--- src/rtl/dcnn_pkg.sv ---
// Shared definitions for the parameter-load path.
// Holds the load-controller state encoding, the byte offsets of the RAM
// header fields relative to the header base address, and the word size.
// No ports; import with "import dcnn_pkg::*;".
package dcnn_pkg;

    typedef enum logic [2:0] {
        S_IDLE,
        S_HDR_RD,
        S_READY,
        S_WR_HI,
        S_WR_LO,
        S_DONE,
        S_ERR
    } plcState_t;

    // Header layout, relative to the header base address.
    localparam int NLAYERS = 0;
    localparam int FOFF_HI = 1;
    localparam int FOFF_LO = 2;
    localparam int DOFF_HI = 3;
    localparam int DOFF_LO = 4;

    localparam int BYTES_PER_WORD = 2;

    // Layer count byte plus two big-endian offsets.
    localparam int HDR_BYTES = 1 + 2 * BYTES_PER_WORD;

endpackage

--- src/rtl/param_load_controller_hdr_reader.sv ---
// hdr_reader: pipelined fetch of the 5-byte parameter RAM header.
// A one-cycle start pulse issues reads at HDR_BASE..HDR_BASE+4 on five
// consecutive cycles; each byte is captured the cycle after its read, so the
// whole fetch takes six cycles. done is high during the sixth cycle, while
// the last byte (dense offset low) is still on rdata; denseOff folds that
// byte in directly so the caller can latch everything on that edge.
// Ports:
//   clk, rst      clock, asynchronous active-high reset
//   start         begin a fetch (ignored while abort is high)
//   abort         cancel a fetch in progress
//   rdata         RAM read byte, valid one cycle after rd
//   rd, addr      RAM read strobe and address (registered)
//   done          last header byte is on rdata this cycle
//   numLayers     latched layer count
//   filtOff       filter region offset {hi, lo}
//   denseOff      dense region offset {hi, rdata}; valid while done is high
module hdr_reader
    import dcnn_pkg::*;
#(
    parameter int HDR_BASE = 1,
    parameter int ADDR_W   = 16
) (
    input  logic              clk,
    input  logic              rst,
    input  logic              start,
    input  logic              abort,
    input  logic [7:0]        rdata,
    output logic              rd,
    output logic [ADDR_W-1:0] addr,
    output logic              done,
    output logic [7:0]        numLayers,
    output logic [15:0]       filtOff,
    output logic [15:0]       denseOff
);

    // step counts the fetch cycles 1..LAST_STEP; 0 means idle. During step k
    // the byte read in step k-1 is on rdata, i.e. header byte k-2.
    localparam logic [2:0] LAST_STEP = 3'(DOFF_LO + 2);

    logic [2:0] step;
    logic [2:0] capIdx;
    logic [7:0] filtHi;
    logic [7:0] filtLo;
    logic [7:0] denseHi;

    assign capIdx   = step - 3'd2;
    assign done     = (step == LAST_STEP);
    assign filtOff  = {filtHi, filtLo};
    assign denseOff = {denseHi, rdata};

    always_ff @(posedge clk or posedge rst) begin
        if (rst) begin
            step      <= 3'd0;
            rd        <= 1'b0;
            addr      <= '0;
            numLayers <= 8'd0;
            filtHi    <= 8'd0;
            filtLo    <= 8'd0;
            denseHi   <= 8'd0;
        end else if (abort) begin
            step <= 3'd0;
            rd   <= 1'b0;
            addr <= '0;
        end else if (start) begin
            step <= 3'd1;
            rd   <= 1'b1;
            addr <= ADDR_W'(HDR_BASE);
        end else if (step != 3'd0) begin
            if (step < 3'(HDR_BYTES)) begin
                rd   <= 1'b1;
                addr <= addr + ADDR_W'(1);
            end else begin
                rd   <= 1'b0;
                addr <= '0;
            end
            step <= (step == LAST_STEP) ? 3'd0 : step + 3'd1;
            if (step >= 3'd2) begin
                case (capIdx)
                    3'(NLAYERS): numLayers <= rdata;
                    3'(FOFF_HI): filtHi    <= rdata;
                    3'(FOFF_LO): filtLo    <= rdata;
                    3'(DOFF_HI): denseHi   <= rdata;
                    default:     ;
                endcase
            end
        end
    end

endmodule

--- src/rtl/param_load_controller.sv ---
// param_load_controller: sequences the parameter-load phase.
// On a rising edge of (load && cnn) it fetches the RAM header, then turns
// each accepted 16-bit host word into two byte writes (high byte first) at
// auto-incrementing addresses starting at the filter offset. Tracks the
// conv-to-dense boundary, counts words, pulses param_done when the phase
// ends and flags writes that would run past the top of the address space.
// Ports:
//   clk, RST                  clock, asynchronous active-high reset
//   load, cnn                 phase active / parameter (1) vs image (0) load
//   Din, din_valid, din_ready host word input
//   ram_addr, ram_wdata       RAM address and write byte
//   ram_rdata                 RAM read byte, valid one cycle after ram_rd
//   ram_rd, ram_wr            RAM strobes
//   num_layers                header layer count
//   in_dense                  write pointer has reached the dense offset
//   words_written             accepted words this phase (wraps)
//   param_done                one-cycle pulse at end of phase
//   err_overflow              sticky address-space overflow flag
//   dbgState                  current FSM state
//
// Host handshake: a word is transferred on a rising clock edge where
// din_ready and din_valid are both 1. din_ready is high only in READY, and
// din_valid while din_ready is 0 is dropped, not queued; the host must hold
// Din stable for the transfer edge only (the word is registered there).
module param_load_controller
    import dcnn_pkg::*;
#(
    parameter int HDR_BASE = 1,
    parameter int ADDR_W   = 16
) (
    input  logic              clk,
    input  logic              RST,
    input  logic              load,
    input  logic              cnn,
    input  logic [15:0]       Din,
    input  logic              din_valid,
    output logic              din_ready,
    output logic [ADDR_W-1:0] ram_addr,
    output logic [7:0]        ram_wdata,
    input  logic [7:0]        ram_rdata,
    output logic              ram_rd,
    output logic              ram_wr,
    output logic [7:0]        num_layers,
    output logic              in_dense,
    output logic [15:0]       words_written,
    output logic              param_done,
    output logic              err_overflow,
    output plcState_t         dbgState
);

    localparam logic [ADDR_W-1:0] ADDR_MAX = '1;

    plcState_t         state;
    logic [ADDR_W-1:0] wp;
    logic [ADDR_W-1:0] wpNext;
    logic [ADDR_W-1:0] denseOff;
    logic [ADDR_W-1:0] wrAddr;
    logic [ADDR_W-1:0] hdrAddr;
    logic [15:0]       dataQ;
    logic [15:0]       hdrFiltOff;
    logic [15:0]       hdrDenseOff;
    logic              loadDrop;
    logic              lcQ;
    logic              lcQ2;
    logic              active;
    logic              hdrStart;
    logic              hdrAbort;
    logic              hdrDone;

    // cnn dropping while busy behaves exactly like load dropping.
    assign active   = load & cnn;
    assign hdrStart = (state == S_IDLE) && lcQ && !lcQ2;
    assign hdrAbort = (state == S_HDR_RD) && !active;
    assign wpNext   = wp + ADDR_W'(1);
    assign ram_addr = (state == S_HDR_RD) ? hdrAddr : wrAddr;
    assign dbgState = state;

    hdr_reader #(
        .HDR_BASE (HDR_BASE),
        .ADDR_W   (ADDR_W)
    ) u_hdr (
        .clk       (clk),
        .rst       (RST),
        .start     (hdrStart),
        .abort     (hdrAbort),
        .rdata     (ram_rdata),
        .rd        (ram_rd),
        .addr      (hdrAddr),
        .done      (hdrDone),
        .numLayers (num_layers),
        .filtOff   (hdrFiltOff),
        .denseOff  (hdrDenseOff)
    );

    always_ff @(posedge clk or posedge RST) begin
        if (RST) begin
            state         <= S_IDLE;
            wp            <= '0;
            denseOff      <= '0;
            wrAddr        <= '0;
            dataQ         <= 16'd0;
            loadDrop      <= 1'b0;
            lcQ           <= 1'b0;
            lcQ2          <= 1'b0;
            din_ready     <= 1'b0;
            ram_wr        <= 1'b0;
            ram_wdata     <= 8'd0;
            in_dense      <= 1'b0;
            words_written <= 16'd0;
            param_done    <= 1'b0;
            err_overflow  <= 1'b0;
        end else begin
            // Registered copy of the phase condition plus one more stage
            // for its rising-edge detect.
            lcQ        <= active;
            lcQ2       <= lcQ;
            param_done <= 1'b0;

            case (state)
                S_IDLE: begin
                    if (hdrStart) begin
                        state         <= S_HDR_RD;
                        words_written <= 16'd0;
                        in_dense      <= 1'b0;
                        loadDrop      <= 1'b0;
                    end
                end

                S_HDR_RD: begin
                    if (!active) begin
                        state      <= S_DONE;
                        param_done <= 1'b1;
                    end else if (hdrDone) begin
                        state     <= S_READY;
                        din_ready <= 1'b1;
                        wp        <= ADDR_W'(hdrFiltOff);
                        denseOff  <= ADDR_W'(hdrDenseOff);
                        in_dense  <= (hdrFiltOff >= hdrDenseOff);
                    end
                end

                S_READY: begin
                    if (din_valid) begin
                        // din_ready is high here, so this word is owed a
                        // full write even if the phase ends this cycle.
                        state     <= S_WR_HI;
                        dataQ     <= Din;
                        din_ready <= 1'b0;
                        ram_wr    <= 1'b1;
                        wrAddr    <= wp;
                        ram_wdata <= Din[15:8];
                        loadDrop  <= !active;
                    end else if (!active) begin
                        state      <= S_DONE;
                        din_ready  <= 1'b0;
                        param_done <= 1'b1;
                    end
                end

                S_WR_HI: begin
                    wp       <= wpNext;
                    loadDrop <= loadDrop | !active;
                    if (wpNext == denseOff) begin
                        in_dense <= 1'b1;
                    end
                    if (wp == ADDR_MAX) begin
                        // High byte landed at the last address; the low
                        // byte has nowhere to go.
                        state        <= S_ERR;
                        ram_wr       <= 1'b0;
                        err_overflow <= 1'b1;
                    end else begin
                        state     <= S_WR_LO;
                        wrAddr    <= wpNext;
                        ram_wdata <= dataQ[7:0];
                    end
                end

                S_WR_LO: begin
                    wp            <= wpNext;
                    ram_wr        <= 1'b0;
                    words_written <= words_written + 16'd1;
                    if (wpNext == denseOff) begin
                        in_dense <= 1'b1;
                    end
                    if (loadDrop || !active) begin
                        state      <= S_DONE;
                        param_done <= 1'b1;
                    end else if (wp == ADDR_MAX) begin
                        // Address space exhausted while the host is still
                        // loading: any further byte would wrap to 0.
                        state        <= S_ERR;
                        err_overflow <= 1'b1;
                    end else begin
                        state     <= S_READY;
                        din_ready <= 1'b1;
                    end
                end

                S_ERR: begin
                    if (!active) begin
                        state      <= S_DONE;
                        param_done <= 1'b1;
                    end
                end

                S_DONE: begin
                    state <= S_IDLE;
                end

                default: begin
                    state <= S_IDLE;
                end
            endcase
        end
    end

endmodule

--- config.mk ---
export PLATFORM = asap7
export DESIGN_NAME = param_load_controller
export DESIGN_NICKNAME = d
export VERILOG_FILES = /design/src/rtl/dcnn_pkg.sv /design/src/rtl/param_load_controller_hdr_reader.sv /design/src/rtl/param_load_controller.sv
export SDC_FILE = /design/constraint.sdc
export NUM_CORES = 1
export LEC_CHECK = 0
export BUFFER_PORTS_ARGS = -buffer_cell BUFx2_ASAP7_75t_R
export CAP_MARGIN = 30
export CORE_MARGIN = 1.2
export CORE_UTILIZATION = 54
export CORNER = WC
export DETAILED_ROUTE_END_ITERATION = 10
export MAX_ROUTING_LAYER = M5
export PLACE_DENSITY_LB_ADDON = 0.15
export SLEW_MARGIN = 20
export SYNTH_ARGS = -nofsm -noshare
export SYNTH_HDL_FRONTEND = slang
export SYNTH_SLANG_ARGS = --single-unit
--- constraint.sdc ---
# times in ps, capacitances in fF
create_clock -name clk -period 830 [get_ports clk]
set_clock_uncertainty 15 [all_clocks]
set_input_delay 41.5 -clock clk [delete_from_list [all_inputs] [get_ports clk]]
set_output_delay 41.5 -clock clk [all_outputs]
set_load 0.5 [all_outputs]
==> metrics.txt, run 1 <==
crit share post-route 89.7%; die area 302 sq um; largest net degree at the start of global routing 80; maximum VDD drop 1.78 mV; status completed; family with the most delay on the worst path buffers and inverters; HP Start ram_rdata[6]; minimum clock period between 700 and 800 ps; M4 Wirelength 232 um; share of cells above drive strength 1 37.0%; Flop pwr share 34.2%; M3 Wirelength around 1300 um; logic gate share of total power a little under half; final RePlAce weighted congestion approximately 0.66; H-tree lvl count 4; Cells after Synth between 800 and 900; Final ANT Viol Nets 0; worst-path cell chain INVx1 > AND3x1 > BUFx3 > AND2x2 > AOI21x1 > BUFx2; post-synthesis adder-cell area fraction less than 1%; via count roughly 8800; Ports between 80 and 90; Seq/Total Area, Yosys 44.8%; P&R area growth vs syn 18.9%; Worst setup EP type output pin; critical path data required time slightly below 800 ps; Sw Pwr between 300 and 400 uW; # clock sinks between 100 and 150; Yosys cell types 42; top post-synthesis cells by area DFFASRHQNx1 (45%), OA21x2 (7.0%), NAND2x1 (5.8%); accumulated negative setup slack 0 ps; share of total power in the clock network 17.8%; die height about 17 um; Mean Syn Cell Area 0.143 sq um; CTS Buf Count 17; Root Buffer BUFx4; GRT Overall Usage between 10% and 20%; FF-to-FF Start wp[3]$_DFFE_PP0P_; Critical Path Source Type flop; fmax between 1 and 1.5 GHz; PwrDens between 5000 and 6000 mW/mm^2; number of inserted diodes 0; worst slew pin tran between 200 and 250 ps; Buffers & Inverters on Critical Path 3; total iterations of the first detailed-routing run 4; Layout Nets 1150; DRC 0; overall die width approximately 17 um; Crit. Startpoint dbgState[0]$_DFFE_PP0P_; total power around 850 uW; register area about 54 sq um; initial DRC count roughly 250; routed vias/inst slightly above 7; global-route wire length before repair around 4100 um; initial core utilization about 56%; final setup vio count 0; final std cells w/o fill roughly 1200; CTS Buffer Depth 2; GRT overflow 0; highest routed layer M5; Inst Count DP about 1100; Worst-Skew Late Latency ~130 ps; Int Pwr around 530 uW; main combinational cell family by area after synthesis compound AO/OA/AOI/OAI gates; top-area cell type share of the netlist area ~45%; TritonCTS clock tree done; FF+latch count, synth ~140; sw frac 37.5%; M2 WL about 990 um; Fill cells 1145; CP max FO 31; commonest non-fill, non-tap cell in the layout BUFx2; Slew headroom between 20 and 30%; Simple-Gate Fraction of Synth Area about a fifth; per-cell routed wire length 2.08 um; XOR/XNOR Fraction of Synth Area under 10%; worst min path class in -> reg; Cell Area, Synth 121 sq um; Crit Path Category reg -> out; Final Hold Fails 0; CP peak stage delay between 150 and 200 ps; synth warn 1; PortBufs 85; slowest CP cell DFFASRHQNx1; Reg clk slew, reported paths 23 ps; Pins Over Slew Limit 0; Lkg Pwr approximately 1400 nW; compound-cell area share of the yosys netlist 22.6%; DP HPWL 1760 um; data arrival time of the critical path approximately 690 ps; Rows between 50 and 60; RSZ-0062 raised after global routing no; most frequent cells in the layout BUFx2 (163), DFFASRHQNx1 (143), TIEHIx1 (143); post-synth top area cell DFFASRHQNx1; max cap viols 0; vias in the first global route slightly below 8000; PostCTS Resize Cnt 0; Routed Wire Length around 2600 um; Placeable Area between 200 and 250 sq um; Multi-input gate area 58.4 sq um
-- worst register-to-register path: stages, from the launching register on --
cell         delay [ps]
DFFASRHQNx1         123
OR4x2               112
OR3x1                92
OR3x1                61
OR3x1                75
OA21x2              101
OA211x2             103
AOI21x1              20
-- logic make-up after synthesis --
family                   after synthesis
flip-flops                           143
AO/OA/AOI/OAI                        252
buffers and inverters                140
XOR/XNOR                              38
adder cells (fa/ha/maj)                6
other                                  1
AND/OR/NAND/NOR                      266
-- flip-flops by register name (all words and copies together), names as in the netlist, 3 cells and up --
register         flops
u_hdr.step           3
denseOff            16
dataQ                8
wrAddr              16
u_hdr.denseHi        8
ram_wdata            8
u_hdr.filtLo         8
u_hdr.addr          16
dbgState             3
u_hdr.numLayers      8
u_hdr.filtHi         8
words_written       16
wp                  16
-- Yosys cell counts --
library cell	n
DFFASRHQNx1	143
INVx1	86
OA21x2	83
NAND2x1	80
AO21x1	48
AOI21x1	41
OR3x1	40
BUFx2	39
AND2x2	38
AND3x1	32
OAI21x1	29
OA211x2	28
NOR2x1	24
XNOR2x2	24
OR2x2	18
OR4x1	15
XOR2x2	13
AO22x1	9
OR5x1	7
BUFx3	6
MAJx2	6
BUFx6f	4
OAI22x1	4
AO32x1	3
OR4x2	3
AND4x1	2
AND5x1	2
AO221x1	2
AOI22x1	2
BUFx5	2
OR2x4	2
AO31x2	1
AOI211x1	1
BUFx10	1
BUFx4f	1
INVx2	1
NAND2x2	1
NOR3x1	1
OA222x2	1
OR5x2	1
TIEHIx1	1
XNOR2x1	1
-- cell type report --
cell class                 count  share of cell area (%)
clock buffer                  21                    2.82
clock inverter                11                   0.801
tap                          108                    2.19
inverter                      87                    2.69
timing repair buffer         167                    8.88
multi-input combinational    562                    40.6
tie                          143                    4.35
sequential                   143                    37.7
-- per-stage QoR --
stage / hold slack, ps / setup slack [ps] / utilization (%) / cell area [sq um]
finish: 7.22 / 85.3 / 66.2 / 144
global route: 2.81 / 54.7 / 66.2 / 144
CTS: 3.24 / 88.7 / 65.8 / 143
detailed placement: 67.2 / 106 / 61.2 / 133
global placement: 66.5 / 114 / 61.2 / 133
floorplan: 41.3 / 91.1 / - / 127
-- timing repair --
action                                 4_1_cts  5_1_grt
hold buffers                                67        2
setup buffers                                0        0
endpoints found under the hold margin      127        6
setup endpoints to repair                    0        0
-- worst paths after layout --
check | to | slack (ps) | depth (start not counted)
max | ram_addr[0] | 85 | 6
min | denseOff[6]$_DFFE_PP0P_ | 7 | 4
max reg2reg | ram_wdata[5]$_DFFE_PP0P_ | 90 | 7
min reg2reg | lcQ2$_DFF_PP0_ | 68 | 1
max in group asynchronous | wp[5]$_DFFE_PP0P_ | 629 | 7
min in group asynchronous | words_written[6]$_DFFE_PP0P_ | 16 | 6
-- layer usage --
| metal | track usage, % | up-vias |
|---|---|---|
| M1 | - | 3272 |
| M2 | 25.0 | 4881 |
| M3 | 21.6 | 559 |
| M4 | 2.33 | 60 |
| M5 | 2.16 | 0 |
| M6 | - | 0 |
| M7 | - | - |
-- power by group through the flow --
| stage | sequential [mW] | clock, mW | combinational, mW |
|---|---|---|---|
| final | 0.290 | 0.151 | 0.406 |
| after global routing | 0.294 | 0.157 | 0.428 |
| after CTS | 0.289 | 0.152 | 0.405 |
| after detailed placement | 0.292 | 0 | 0.394 |
| after global placement | 0.291 | 0 | 0.392 |
| after floorplan | 0.275 | 0 | 0.348 |
Note: power is estimated with default switching activity, not from simulation.
==> run 2, diff against run 1 <==
Settings changed: CORE_UTILIZATION 54 to 45.
==> run 2 against run 1 <==
Design area fell by 0.59%; routed wire length up 3.1%; register-to-register slack about the same; fmax is 0.43% higher; worst hold slack got worse by 4.0 ps; non-clock buffer count fell by 2; cell count rose by 0.72%; global-route usage shrank 1.7 points.
==> metrics.txt, run 2 (synthesis results as in run 1) <==
Root Buffer BUFx4; M2 WL 1090 um (+9.6%); vias in the first global route 7758 (-0.15%); family with the most delay on the worst path buffers and inverters; accumulated negative setup slack 0 ps (unchanged); CP max FO 36 (+16%); Slew headroom 25.9% (+0.31 points); R2R Path End ram_wdata[4]$_DFFE_PP0P_; share of cells above drive strength 1 36.9% (-0.17 points); M4 Wirelength 206 um (-11%); Layout Nets 1148 (-0.17%); per-cell routed wire length 2.13 um (+2.4%); Crit Path Category reg -> out; Placeable Area 264 sq um (+22%); Crit. Startpoint dbgState[0]$_DFFE_PP0P_; max cap viols 0 (unchanged); number of inserted diodes 0 (unchanged); logic gate share of total power 48.6% (+0.6 points); Ports 86 (unchanged); CP peak stage delay 157 ps (about the same); worst slew pin tran 237 ps (-0.984 ps); DP HPWL 1860 um (+5.7%); R2R depth 7 (unchanged); TritonCTS clock tree done; Final Hold Fails 0 (unchanged); # clock sinks 143 (unchanged); Critical Path Source Type flop; Rows 60 (+11%); r2r setup slk 91 ps (about the same); critical path data required time 774 ps (about the same); worst min path class in -> async; final worst slack 88.5 ps (+3.22 ps); PwrDens 5870 mW/mm^2 (-0.28%); Worst setup EP type output pin; Routed Wire Length 2670 um (+3.1%); fmax 1.35 GHz (+0.43%); most frequent cells in the layout BUFx2 (164), DFFASRHQNx1 (143), TIEHIx1 (143); Flop pwr share 34.4% (+0.2 points); GRT Overall Usage 11.9% (-1.7 points); data arrival time of the critical path 685 ps (-3 ps); Lkg Pwr 1410 nW (-1.5%); CTS Buffer Depth 2 (unchanged); share of total power in the clock network 17.0% (-0.8 points); sw frac 37.9% (+0.36 points); GRT overflow 0 (unchanged); largest net degree at the start of global routing 62 (-23%); total power 840 uW (-0.86%); die height 18.8 um (+8.2%); routed vias/inst 6.97 (-1.3%); Pins Over Slew Limit 0 (unchanged); Sw Pwr 318 uW (about the same); M3 Wirelength 1310 um (-0.61%); Buffers & Inverters on Critical Path 3 (unchanged); CP dominant cell by count BUFx2; global-route wire length before repair 4110 um (+0.83%); highest routed layer M5; commonest non-fill, non-tap cell in the layout BUFx2; DRC 0 (unchanged); crit share post-route 89.3% (-0.39 points); initial DRC count 217 (-14%); Int Pwr 520 uW (-1.4%); final setup vio count 0 (unchanged); instance count on the critical path 6 (unchanged); final core occ 54.1% (-12 points); Final ANT Viol Nets 0 (unchanged); Worst-Skew Late Latency 125 ps (about the same); worst-path cell chain INVx1 > AND3x1 > BUFx2 > AND2x2 > AOI21x1 > BUFx2; RSZ-0062 raised after global routing no; CTS Buf Count 17 (unchanged); final RePlAce weighted congestion 0.593 (-11%); H-tree lvl count 4 (unchanged); P&R area growth vs syn 18.2%; PostCTS Resize Cnt 0 (unchanged); FF-to-FF Start wp[3]$_DFFE_PP0P_; status completed; Worst Setup EP ram_addr[0]; total iterations of the first detailed-routing run 4 (unchanged); initial core utilization 45.8% (-9.9 points); maximum VDD drop 2.12 mV (+19%); PortBufs 85 (unchanged); slowest CP cell DFFASRHQNx1; minimum clock period 742 ps (-3.22 ps); die area 353 sq um (+17%); overall die width 18.8 um (+8.2%); Reg clk slew, reported paths 25 ps (+2 ps); worst slack at placement 97.6 ps (-8.17 ps); via count 8723 (-0.56%)
## run 2: changes by cell type in the layout (fill, tap and decap cells not counted), sizes merged
| cell | before | now |
|---|---|---|
| BUF | 188 | 184 |
| CKINVDC | 1 | 0 |
| INV | 97 | 99 |
## run 2: worst min-delay path, delay by kind of cell
kind     cells  cell delay (ps)
buf+inv      4              152
## run 2: final cells by class
cell class,instances,area [sq um]
inverter,87,3.86
fill,1467,121
tie,143,6.25
clock buffer,19,3.62
sequential,143,54.2
multi-input combinational,562,58.4
tap,120,3.50
clock inverter,12,1.08
timing repair buffer,165,12.1
## run 2: worst min path at each step
stage                                          end  depth (start not counted)
global placement              dataQ[2]$_DFFE_PP0P_                          2
detailed placement            dataQ[3]$_DFFE_PP0P_                          2
global route              err_overflow$_DFFE_PP0P_                          5
floorplan           u_hdr.numLayers[0]$_DFFE_PP0P_                          1
finish                words_written[6]$_DFFE_PP0P_                          4
CTS                       err_overflow$_DFFE_PP0P_                          5
## run 2: power groups by stage
stage | clock network, mW | registers, mW | logic (mW)
floorplan | 0 | 0.275 | 0.348
finish | 0.143 | 0.289 | 0.408
global route | 0.150 | 0.294 | 0.430
detailed placement | 0 | 0.292 | 0.398
CTS | 0.145 | 0.289 | 0.409
global placement | 0 | 0.292 | 0.396
## run 2: timing repair
item | 4_1_cts | 5_1_grt
hold buffers | 67 | 0
endpoints found under the hold margin | 121 | 0
setup buffers | 0 | 0
## run 2: per-stage QoR
| step | instances | hold WS (ps) | area [sq um] |
|---|---|---|---|
| detailed placement | 1153 | 67.3 | 133 |
| finish | 1251 | 3.21 | 143 |
| CTS | 1251 | 1.09 | 143 |
| global placement | 1153 | 67.1 | 133 |
| floorplan | 988 | 41.3 | 127 |
| global route | 1251 | 0.442 | 143 |
## run 2: routing by layer
metal,up-vias,track usage [%]
M1,3267,-
M2,4932,22.5
M3,461,18.3
M4,63,1.97
M5,0,2.02
M6,0,-
M7,-,-
==> run 3, diff against run 2 <==
Settings changed: CELL_PAD_IN_SITES_DETAIL_PLACEMENT set to 0, CELL_PAD_IN_SITES_GLOBAL_PLACEMENT set to 1, CORE_MARGIN 1.2 to not set.
==> run 3 against run 2 <==
First-iteration DRC count decreased by 16%; critical path type is now reg -> reg; setup slack better by 5.2 ps; cell count increased by 0.16%; clock power grew 6%; sequential share of layout area decreased by 0.28 points; register-to-register slack gained 3 ps.
==> metrics.txt, run 3 (synthesis results as in run 1) <==
status completed; register area 54.2 sq um (unchanged); per-cell routed wire length 2.11 um (-0.87%); # clock sinks 143 (unchanged); worst min path class in -> reg; die height 18.4 um (-2.1%); accumulated negative setup slack 0 ps (unchanged); die area 338 sq um (-4.2%); RSZ-0062 raised after global routing no; final core occ 54.3% (+0.22 points); PortBufs 85 (unchanged); Reg clk slew, reported paths 22 ps (-3 ps); fmax 1.36 GHz (+0.70%); TritonCTS clock tree done; Worst-Skew Late Latency 124 ps (about the same); DP HPWL 1840 um (-0.63%); worst slew pin tran 238 ps (+0.475 ps); GRT overflow 0 (unchanged); CTS Buf Count 17 (unchanged); final setup vio count 0 (unchanged); Ports 86 (unchanged); Critical Path Source Type flop; R2R depth 7 (unchanged); global-route wire length before repair 4160 um (+1.3%); most frequent cells in the layout BUFx2 (163), DFFASRHQNx1 (143), TIEHIx1 (143); initial core utilization 45.6% (-0.15 points); Pins Over Slew Limit 0 (unchanged); P&R area growth vs syn 19.1%; via count 8598 (-1.4%); Layout Nets 1150 (+0.17%); CTS Buffer Depth 2 (unchanged); Placeable Area 265 sq um (+0.33%); DRC 0 (unchanged); max cap viols 0 (unchanged); crit share post-route 88.7% (-0.62 points); Lkg Pwr 1440 nW (+1.8%); total iterations of the first detailed-routing run 4 (unchanged); overall die width 18.4 um (-2.1%); commonest non-fill, non-tap cell in the layout BUFx2; largest net degree at the start of global routing 86 (+39%); CP max FO 29 (-19%); M4 Wirelength 154 um (-25%); routed vias/inst 6.86 (-1.6%); data arrival time of the critical path 806 ps (+121 ps); H-tree lvl count 4 (unchanged); Root Buffer BUFx4; M2 WL 1130 um (+3.8%); maximum VDD drop 2.22 mV (+4.6%); critical path data required time 900 ps (+126 ps); final RePlAce weighted congestion 0.599 (+1.0%); vias in the first global route 7709 (-0.63%); Rows 60 (unchanged); Routed Wire Length 2650 um (-0.71%); Worst setup EP type flop; Slew headroom 25.7% (-0.15 points); Final ANT Viol Nets 0 (unchanged); Final Hold Fails 0 (unchanged); PwrDens 5880 mW/mm^2 (+0.20%); number of inserted diodes 0 (unchanged); M3 Wirelength 1320 um (+1.1%); GRT Overall Usage 12.4% (+0.51 points); initial DRC count 182 (-16%); Crit Path Category reg -> reg; share of cells above drive strength 1 37.0% (+0.11 points); Hold Path Cell Cnt 4; minimum clock period 736 ps (-5.16 ps); Fill cells 1511 (+3.0%); Multi-input gate area 58.4 sq um (unchanged)
## run 3: worst paths after layout
path | slack, ps | from | to
max | 94 | wp[3]$_DFFE_PP0P_ | ram_wdata[3]$_DFFE_PP0P_
min | 6 | ram_rdata[6] | denseOff[6]$_DFFE_PP0P_
max reg2reg | 94 | wp[3]$_DFFE_PP0P_ | ram_wdata[3]$_DFFE_PP0P_
min reg2reg | 62 | lcQ$_DFF_PP0_ | lcQ2$_DFF_PP0_
max in group asynchronous | 630 | RST | u_hdr.filtHi[6]$_DFFE_PP0P_
min in group asynchronous | 13 | RST | dataQ[2]$_DFFE_PP0P_
## run 3: worst max-delay path, stage by stage, from the launching register on
cell and delay (ps):
DFFASRHQNx1 122, OR4x2 112, OR3x1 91, OR3x1 59
OR3x1 73, OA21x2 100, OA211x2 93, AOI21x1 21
## run 3: per-stage QoR
stage / worst slack, ps / cell area, sq um / instances / power [mW] / hold slack [ps]
after floorplan: 91.1 / 127 / 988 / 0.623 / 41.3
after global placement: 106 / 133 / 1151 / 0.688 / 66.1
after detailed placement: 100 / 133 / 1151 / 0.689 / 67.0
after CTS: 95.3 / 143 / 1249 / 0.850 / 1.50
after global routing: 66.9 / 144 / 1253 / 0.883 / 2.56
final: 93.7 / 144 / 1253 / 0.847 / 6.07
## run 3: what timing repair did
item | CTS | global route
setup endpoints to repair | 0 | 0
gates resized for setup | 0 | 0
hold buffers | 67 | 2
hold endpoints to repair | 121 | 16
setup buffers | 0 | 0
## run 3: cell type report
cell class / count / area share, %
multi-input combinational: 562 / 40.5
sequential: 143 / 37.6
timing repair buffer: 167 / 8.91
tie: 143 / 4.34
clock buffer: 21 / 2.81
inverter: 87 / 2.68
tap: 120 / 2.43
clock inverter: 10 / 0.658
## run 3: power breakdown
group / total (mW) / internal [mW] / switching (mW)
Combinational: 0.407 / 0.217 / 0.189
Clock: 0.151 / 0.0844 / 0.0662
Sequential: 0.290 / 0.227 / 0.0619
Total: 0.847 / 0.529 / 0.317
## run 3: routing by layer
metal | GRT usage (%) | vias up | part of all wire, %
M7 | - | - | 0
M6 | - | 0 | 0
M5 | 1.51 | 0 | 1.5
M4 | 1.99 | 54 | 5.8
M3 | 19.4 | 389 | 50
M2 | 23.8 | 4883 | 43
M1 | - | 3272 | -
